$ cat config.mk
export PLATFORM = ihp-sg13g2
export DESIGN_NAME = mips_ctrl_fsm
export DESIGN_NICKNAME = d
export VERILOG_FILES = /design/src/rtl/mips_pkg.sv /design/src/rtl/mips_decode.sv /design/src/rtl/mips_ctrl_fsm.sv
export SDC_FILE = /design/constraint.sdc
export NUM_CORES = 1
export LEC_CHECK = 0
export BUFFER_PORTS_ARGS = -buffer_cell sg13g2_buf_2
export CAP_MARGIN = 20
export CORE_UTILIZATION = 29
export CTS_BUF_LIST = sg13g2_buf_8
export CTS_CLUSTER_SIZE = 7
export DETAILED_ROUTE_END_ITERATION = 12
export PLACE_DENSITY = 0.57
export RECOVER_POWER = 50
export SETUP_SLACK_MARGIN = 0.02
export SLEW_MARGIN = 20
export SYNTH_ARGS = -nofsm -noshare
export SYNTH_HDL_FRONTEND = slang
export SYNTH_SLANG_ARGS = --single-unit
$ cat constraint.sdc
create_clock -name clk -period 2.53 [get_ports clk]
set_clock_uncertainty 0.2 [all_clocks]
set_input_delay 0 -clock clk [delete_from_list [all_inputs] [get_ports clk]]
set_output_delay 0 -clock clk [all_outputs]
set_load 0.02 [all_outputs]
$ cat src/rtl/mips_pkg.sv
// Shared encodings for the multi-cycle MIPS-style control sequencer:
// opcode/funct constants, FSM state codes, field widths and the decode bundle.
package mips_pkg;

    localparam int OP_W  = 6;
    localparam int REG_W = 4;
    localparam int FN_W  = 6;
    localparam int IMM_W = 16;

    localparam logic [OP_W-1:0] OP_RTYPE = 6'h00;
    localparam logic [OP_W-1:0] OP_ADDI  = 6'h08;
    localparam logic [OP_W-1:0] OP_ADDIU = 6'h09;
    localparam logic [OP_W-1:0] OP_ANDI  = 6'h10;
    localparam logic [OP_W-1:0] OP_ORI   = 6'h11;
    localparam logic [OP_W-1:0] OP_XORI  = 6'h12;
    localparam logic [OP_W-1:0] OP_SLTI  = 6'h18;
    localparam logic [OP_W-1:0] OP_SLTIU = 6'h19;
    localparam logic [OP_W-1:0] OP_LUI   = 6'h1A;
    localparam logic [OP_W-1:0] OP_MOVI  = 6'h30;
    localparam logic [OP_W-1:0] OP_HALT  = 6'h3F;

    localparam logic [FN_W-1:0] FN_ADD  = 6'h08;
    localparam logic [FN_W-1:0] FN_MOV  = 6'h30;
    localparam logic [FN_W-1:0] FN_CMOV = 6'h31;

    localparam logic [2:0] ST_IDLE   = 3'd0;
    localparam logic [2:0] ST_FETCH  = 3'd1;
    localparam logic [2:0] ST_DECODE = 3'd2;
    localparam logic [2:0] ST_EXEC   = 3'd3;
    localparam logic [2:0] ST_WB     = 3'd4;
    localparam logic [2:0] ST_HALT   = 3'd5;

    typedef struct packed {
        logic [REG_W-1:0] rs_addr;
        logic [REG_W-1:0] rt_addr;
        logic [REG_W-1:0] wr_addr;
        logic [FN_W-1:0]  alu_fn;
        logic             alu_src_imm;
        logic [31:0]      imm_ext;
        logic             is_cmov;
        logic             is_halt;
        logic             is_illegal;
    } dec_t;

    function automatic logic fn_legal(input logic [FN_W-1:0] fn);
        return fn inside {[6'h08:6'h0D], [6'h10:6'h14], [6'h19:6'h1B], 6'h28, FN_MOV, FN_CMOV};
    endfunction

    function automatic logic op_itype(input logic [OP_W-1:0] op);
        return op inside {OP_ADDI, OP_ADDIU, OP_ANDI, OP_ORI, OP_XORI,
                          OP_SLTI, OP_SLTIU, OP_LUI, OP_MOVI};
    endfunction

endpackage

$ cat src/rtl/mips_decode.sv
// Combinational instruction decode: field extraction, ALU select, destination
// select and classification (cmov / halt / illegal).
module mips_decode
    import mips_pkg::*;
(
    input  logic [31:0] instr,
    output dec_t        dec
);

    logic [OP_W-1:0] opcode;
    logic [FN_W-1:0] funct;
    logic            rtype;
    logic            itype;
    logic            move;
    logic            unused_bits;

    assign opcode      = instr[31:26];
    assign funct       = instr[8:3];
    assign rtype       = (opcode == OP_RTYPE);
    assign itype       = op_itype(opcode);
    assign unused_bits = ^{instr[13:9], instr[2:0]};

    // MOV/CMOV write back into rs and take their operand from rt
    assign move = rtype && (funct == FN_MOV || funct == FN_CMOV);

    always_comb begin
        dec             = '0;
        dec.rs_addr     = instr[25:22];
        dec.rt_addr     = instr[21:18];
        dec.imm_ext     = {{(32-IMM_W){1'b0}}, instr[17:2]};
        dec.alu_fn      = rtype ? funct : opcode;
        dec.alu_src_imm = itype;
        dec.is_cmov     = rtype && (funct == FN_CMOV);
        dec.is_halt     = (opcode == OP_HALT);
        dec.is_illegal  = rtype ? !fn_legal(funct) : !(itype || dec.is_halt);
        if (move)
            dec.wr_addr = instr[25:22];
        else if (rtype)
            dec.wr_addr = instr[17:14];
        else
            dec.wr_addr = instr[21:18];
    end

endmodule

$ cat src/rtl/mips_ctrl_fsm.sv
// Multi-cycle control sequencer: FETCH/DECODE/EXEC/WB loop with pc tracking.
// Optional PERF_CNT_EN adds busy-cycle and retired-instruction counters.
module mips_ctrl_fsm
    import mips_pkg::*;
#(
    parameter int              PC_W     = 32,
    parameter logic [PC_W-1:0] RESET_PC = '0
) (
    input  logic            clk,
    input  logic            rst,
    input  logic            start,
    output logic            imem_req,
    output logic [PC_W-1:0] imem_addr,
    input  logic            imem_valid,
    input  logic [31:0]     imem_rdata,
    output logic [3:0]      rs_addr,
    output logic [3:0]      rt_addr,
    input  logic            rs_nz,
    output logic [5:0]      alu_fn,
    output logic            alu_src_imm,
    output logic [31:0]     imm_ext,
    output logic            wr_en,
    output logic [3:0]      wr_addr,
    output logic            busy,
    output logic            halted,
    output logic            illegal
`ifdef PERF_CNT_EN
    ,
    output logic [31:0]     cyc_cnt,
    output logic [31:0]     ret_cnt
`endif
);

    logic [2:0]      state;
    logic [PC_W-1:0] pc;
    logic [31:0]     instr;
    logic            cmov_ok;
    dec_t            dec;

    mips_decode u_decode (
        .instr (instr),
        .dec   (dec)
    );

    always_ff @(posedge clk) begin
        if (rst) begin
            state   <= ST_IDLE;
            pc      <= RESET_PC;
            instr   <= '0;
            cmov_ok <= 1'b0;
        end else begin
            case (state)
                ST_IDLE:   if (start) state <= ST_FETCH;
                ST_FETCH: begin
                    if (imem_valid) begin
                        instr <= imem_rdata;
                        state <= ST_DECODE;
                    end
                end
                ST_DECODE: begin
                    if (dec.is_halt) begin
                        state <= ST_HALT;
                    end else if (dec.is_illegal) begin
                        pc    <= pc + PC_W'(4);
                        state <= ST_FETCH;
                    end else begin
                        state <= ST_EXEC;
                    end
                end
                ST_EXEC: begin
                    cmov_ok <= rs_nz;
                    state   <= ST_WB;
                end
                ST_WB: begin
                    pc    <= pc + PC_W'(4);
                    state <= ST_FETCH;
                end
                ST_HALT:   state <= ST_HALT;
                default:   state <= ST_IDLE;
            endcase
        end
    end

    // Strobes are masked by rst so an abort during WB/DECODE leaves no side effect
    assign wr_en       = (state == ST_WB) && !rst && (!dec.is_cmov || cmov_ok);
    assign illegal     = (state == ST_DECODE) && !rst && dec.is_illegal;
    assign imem_req    = (state == ST_FETCH);
    assign imem_addr   = pc;
    assign busy        = (state != ST_IDLE) && (state != ST_HALT);
    assign halted      = (state == ST_HALT);
    assign rs_addr     = dec.rs_addr;
    assign rt_addr     = dec.rt_addr;
    assign alu_fn      = dec.alu_fn;
    assign alu_src_imm = dec.alu_src_imm;
    assign imm_ext     = dec.imm_ext;
    assign wr_addr     = dec.wr_addr;

`ifdef PERF_CNT_EN
    always_ff @(posedge clk) begin
        if (rst) begin
            cyc_cnt <= '0;
            ret_cnt <= '0;
        end else begin
            if (busy)            cyc_cnt <= cyc_cnt + 32'd1;
            if (state == ST_WB)  ret_cnt <= ret_cnt + 32'd1;
        end
    end
`endif

endmodule

==> impl_metrics.csv, run 1 <==
group,metric,value,unit
place,routabilityCongestion,0.520,
global_routing,gr-total-overflow,0,
critical_path,arrival,2020,ps
critical_path,r2r-start,"imem_addr[3]$_SDFFE_PP0P_",
timing,rsz0062_at_grt,"false",
power_and_ir_drop,peakVddDrop,0.00246,V
critical_path,reg2reg_slack,420,ps
critical_path,rr_worst_depth,7,
critical_path,setup.worst_path.end_class,"flip-flop",
drt,ant_nets,0,
finish,drive_gt1_share,10.1,%
clock_tree,clock_latency,230,ps
critical_path,crit_path_end,"imem_addr[17]$_SDFFE_PP0P_",
synthesis,yosys_warnings,1,
critical_path,crit_fanout,8,
timing,hold_viol,0,
drt,first_pass_iters,4,
synthesis,postSynthCellCount,471,
place,port_buffers,104,
power_and_ir_drop,power_density,264,nW/um^2
critical_path,crit_path_start,"imem_addr[3]$_SDFFE_PP0P_",
synthesis,yosysSeqAreaShare,45.5,%
finish,stdcell_count,676,
synthesis,syn_avg_cell_area,14.6,sq um
clock_tree,postCtsHoldBufs,40,
floorplanning,coreArea,23200,sq um
synthesis,synth_area,6900,sq um
outcome,status,"finished, violations left",
timing,max-slew-margin-rel,80.5,%
synthesis,synth_common_cells,"nand2_1, a21oi_1, buf_1, dfrbpq_1, nor2_1",
timing,fin_crit_sh,83.5,%
clock_tree,clock_path_buffers,2,
global_routing,grt_pass1_wl,23500,microns
global_routing,antenna_found_initial,0,
clock_tree,cts_tree,"built",
critical_path,start_kind,"flip-flop",
floorplanning,die-area,35800,sq um
clock_tree,h-tree-depth,4,
synthesis,yosys.area.top_type,"dfrbpq_1",
drt,drcViolationCount,0,
synthesis,yosys.area.top_type_share,45.5,%
timing,tightest_slew,488,ps
clock_tree,cts-resized-gates,0,
timing,fin_crit,2110,ps
power_and_ir_drop,leakagePower,921,nW
drt,wirelength,15100,microns
critical_path,r2r-end,"imem_addr[17]$_SDFFE_PP0P_",
synthesis,synth_seq_cells,64,
floorplanning,ios,125,
synthesis,ys.flop_type,"dfrbpq_1",
outcome,violations,"max-fanout violations",
clock_tree,clock_sinks,64,
place,place_hpwl,12100,microns
place,placed_cells,619,
global_routing,grt_use_total,5.82,%
floorplanning,num_rows,40,
floorplanning,initial_core_util,29.7,%
timing,max_freq,0.474,GHz
floorplanning,taps,0,
drt,avgViaCountPerCell,5.04,
floorplanning,dieHeight,189,microns
min_path,min_path_type,"flip-flop to flip-flop",
critical_path,crit_required,2440,ps
timing,tns,0,ps
drt,routed-via-count,3410,
clock_tree,cts_setup_buffers,0,
finish,antenna_cells,0,
finish,syn2layout_area_growth,31.5,%
synthesis,yosysMostFrequentCell,"nand2_1",
timing,drv_fanout,1,
finish,nNetsFinal,715,
drt,initialDrtViolationCount,113,
timing,slew_violations,0,
floorplanning,die_width,189,microns
job,maxCapViolations,0,
clock_tree,path_clk_slew,30,ps
critical_path,path_class,"flip-flop to flip-flop",
drt,wl_per_cell,22.4,microns
global_routing,grt_max_degree,17,
clock_tree,numCtsBuffers,17,
global_routing,grt_pass1_vias,3577,
timing,setup_viol,0,
synthesis,synth_cell_type_count,28,
synthesis,ys_top_cells_by_area,"dfrbpq_1, a21oi_1, nand2_1, mux2_1, buf_1",
clock_tree,cts_root_buf,"buf_8",
power breakdown:
part / internal [mW] / switching, mW
clock: 0.487 / 0.277
combinational: 0.0920 / 0.127
sequential: 1.40 / 0.0157
total: 1.98 / 0.420
logic make-up after synthesis:
group           synth area share, %
compound gates                 13.1
flops                          45.5
buf+inv                        8.63
other cells                   0.210
simple gates                   25.5
mux                            7.10
metal layers:
metal	routed length (microns)	vias to the layer above	global-route usage, %	part of all wire (%)
Metal1	-	1923	-	-
Metal2	8500	1467	15.0	56
Metal3	6460	20	8.85	43
Metal4	172	0	0.0747	1.1
Metal5	0	-	0	0
layout make-up:
type	count	area, sq um
timing repair buffer	177	1720
inverter	12	65.3
clock buffer	17	401
tie	82	595
multi-input combinational	324	3150
fill	1515	14200
sequential	64	3140
cell usage in the layout (no fill, tap or decap), drive strengths merged, types with 2 or more instances in the layout:
cell	n
a221oi	2
tielo	18
nor2b	36
nand2	73
o21ai	7
or3	2
and3	4
nor2	42
inv	12
tiehi	64
dlygate4sd3	40
a21oi	72
and4	8
mux2	27
nand3	18
nor3	9
and2	3
nand4	8
dfrbpq	64
buf	154
nand2b	3
a21o	8
how the worst min path moves through the flow:
stage	start	endpoint	depth (start not counted)
floorplan	imem_rdata[10]	instr[10]$_SDFFE_PP0P_	2
global placement	imem_rdata[22]	instr[22]$_SDFFE_PP0P_	3
detailed placement	imem_rdata[7]	instr[7]$_SDFFE_PP0P_	3
CTS	imem_rdata[7]	instr[7]$_SDFFE_PP0P_	4
global route	imem_rdata[4]	instr[4]$_SDFFE_PP0P_	4
finish	instr[10]$_SDFFE_PP0P_	instr[10]$_SDFFE_PP0P_	2
critical path, stage by stage, from the launching register on:
cell      delay, ps
dfrbpq_1        220
and4_1          210
and4_1          270
and4_1          190
nand3_1         370
buf_1           240
a21oi_1         110
mux2_1          180
state kept, by name, indices dropped and copies added (netlist names):
name,count
cmov_ok,1
imem_addr,30
instr,30
state,3
stage by stage:
stage          utilization (%)  hold WS, ps  worst slack [ps]  power (mW)  area (sq um)
2_1_floorplan                -        -94.2               823        1.55          7480
6_report                  39.1         99.7               419        2.40          9070
3_5_place_dp              35.0        -24.6               413        1.61          8130
3_3_place_gp              35.0        -26.0               454        1.61          8130
5_1_grt                   39.1         93.9               222        2.50          9070
4_1_cts                   39.6         98.1               394        2.43          9190
Power figures use the tool's default switching activity.
==> run 2: changes to the inputs <==
==> constraint.sdc (replaced) <==
create_clock -name clk -period 2.1 [get_ports clk]
set_clock_uncertainty 0.2 [all_clocks]
set_input_delay 0 -clock clk [delete_from_list [all_inputs] [get_ports clk]]
set_output_delay 0 -clock clk [all_outputs]
set_load 0.02 [all_outputs]
==> impl_metrics.csv, run 2 (synthesis results as in run 1) <==
group,metric,value,unit
clock_tree,clock_sinks,64,
place,placed_cells,620,
drt,metal2_length,8840,microns
timing,fin_ws,193,ps
min_path,min_path_cells,1,
finish,drive_gt1_share,10.1,%
finish,syn2layout_area_growth,30.7,%
floorplanning,num_rows,40,
place,port_buffers,104,
clock_tree,cts_tree,"built",
job,maxCapViolations,0,
clock_tree,cts_setup_buffers,0,
clock_tree,clock_latency,230,ps
timing,drv_fanout,1,
clock_tree,clock_path_buffers,2,
drt,highest_layer,"Metal4",
critical_path,setup.worst_path.end_class,"flip-flop",
clock_tree,cts_root_buf,"buf_8",
global_routing,grt_pass1_vias,3574,
drt,wirelength,15600,microns
global_routing,antenna_found_initial,0,
floorplanning,die_width,189,microns
drt,initialDrtViolationCount,132,
power_and_ir_drop,leakagePower,917,nW
clock_tree,h-tree-depth,4,
timing,fin_crit_sh,90.8,%
drt,avgViaCountPerCell,5.24,
drt,first_pass_iters,4,
critical_path,crit_fanout,7,
critical_path,crit_required,2010,ps
floorplanning,coreArea,23200,sq um
power_and_ir_drop,peakVddDrop,0.00306,V
critical_path,r2r-end,"imem_addr[17]$_SDFFE_PP0P_",
timing,rsz0062_at_grt,"false",
drt,wl_metal4,187,microns
place,place_hpwl,12200,microns
drt,ant_nets,0,
clock_tree,numCtsBuffers,17,
global_routing,grt_pass1_wl,24200,microns
critical_path,start_kind,"flip-flop",
global_routing,grt_use_total,5.99,%
drt,wl_per_cell,23.2,microns
floorplanning,ios,125,
clock_tree,path_clk_slew,30,ps
finish,antenna_cells,0,
timing,max-slew-margin-rel,81.4,%
timing,hold_viol,0,
finish,nNetsFinal,712,
floorplanning,die-area,35800,sq um
drt,drcViolationCount,0,
place,routabilityCongestion,0.519,
timing,setup_viol,0,
critical_path,path_class,"flip-flop to flip-flop",
timing,tns,0,ps
critical_path,reg2reg_slack,190,ps
min_path,min_path_type,"flip-flop to flip-flop",
timing,tightest_slew,466,ps
finish,finalCoreUtilization,38.8,%
finish,final_cell_mix,"buf_1, nand2_1, a21oi_1, dfrbpq_1, tiehi",
drt,routed-via-count,3526,
critical_path,rr_worst_depth,8,
floorplanning,initial_core_util,29.7,%
outcome,violations,"max-fanout violations",
floorplanning,taps,0,
clock_tree,cts-resized-gates,0,
critical_path,arrival,1810,ps
outcome,status,"finished, violations left",
critical_path,r2r-start,"imem_addr[3]$_SDFFE_PP0P_",
global_routing,gr-total-overflow,0,
floorplanning,dieHeight,189,microns
place,preCtsSetupSlack,213,ps
timing,slew_violations,0,
global_routing,grt_max_degree,17,
finish,stdcell_count,673,
timing,max_freq,0.524,GHz
timing,fin_crit,1910,ps
finish,final_common_cell,"buf_1",
power_and_ir_drop,power_density,322,nW/um^2
power_and_ir_drop,finalPower,2.90,mW
min_path,holdPathEnd,"state[1]$_SDFFE_PP0P_",
drt,metal3_length,6560,microns
min_path,min_from,"state[2]$_SDFFE_PP0P_",
==> run 2: how the worst max path moves through the flow <==
stage | start | to | cells after the start
global placement | imem_addr[3]$_SDFFE_PP0P_ | imem_addr[14]$_SDFFE_PP0P_ | 8
floorplan | imem_addr[3]$_SDFFE_PP0P_ | imem_addr[19]$_SDFFE_PP0P_ | 9
global route | instr[31]$_SDFFE_PP0P_ | illegal | 7
finish | imem_addr[3]$_SDFFE_PP0P_ | imem_addr[17]$_SDFFE_PP0P_ | 8
detailed placement | imem_addr[3]$_SDFFE_PP0P_ | imem_addr[17]$_SDFFE_PP0P_ | 8
CTS | imem_addr[3]$_SDFFE_PP0P_ | imem_addr[17]$_SDFFE_PP0P_ | 8
==> run 2: report_power, final <==
part           internal (mW)  switching [mW]
clock                  0.587           0.342
sequential              1.69          0.0191
combinational          0.108           0.157
==> run 2: area by class of cell <==
cell class	instances	area, sq um
Inverter	12	65.3
Multi-Input combinational cell	324	3150
Timing Repair Buffer	174	1670
Fill cell	1543	14200
Sequential cell	64	3140
Clock buffer	17	401
Tie cell	82	595
==> run 2: per-stage QoR <==
step | cell area, sq um | hold slack (ps)
final | 9020 | 74.8
after global placement | 8140 | -28.5
after global routing | 9020 | 94.2
after floorplan | 7480 | -94.2
after detailed placement | 8140 | -22.0
after CTS | 9130 | 71.3
==> run 2: critical path: stages, from the launching register on <==
cell and delay (ps):
dfrbpq_1 220, and4_1 220, and4_1 270, and4_1 190
nand3_1 80, buf_1 140, buf_1 150, a21oi_1 130
mux2_1 190
==> run 2: layer usage <==
layer	vias to the layer above	track usage (%)
Metal5	-	0
Metal4	0	0
Metal1	1923	-
Metal2	1559	15.8
Metal3	44	8.92
==> run 2: timing repair <==
item                                   in CTS  in global routing
setup endpoints to repair                   0                  0
hold buffers                               36                  0
endpoints found under the hold margin      38                  0
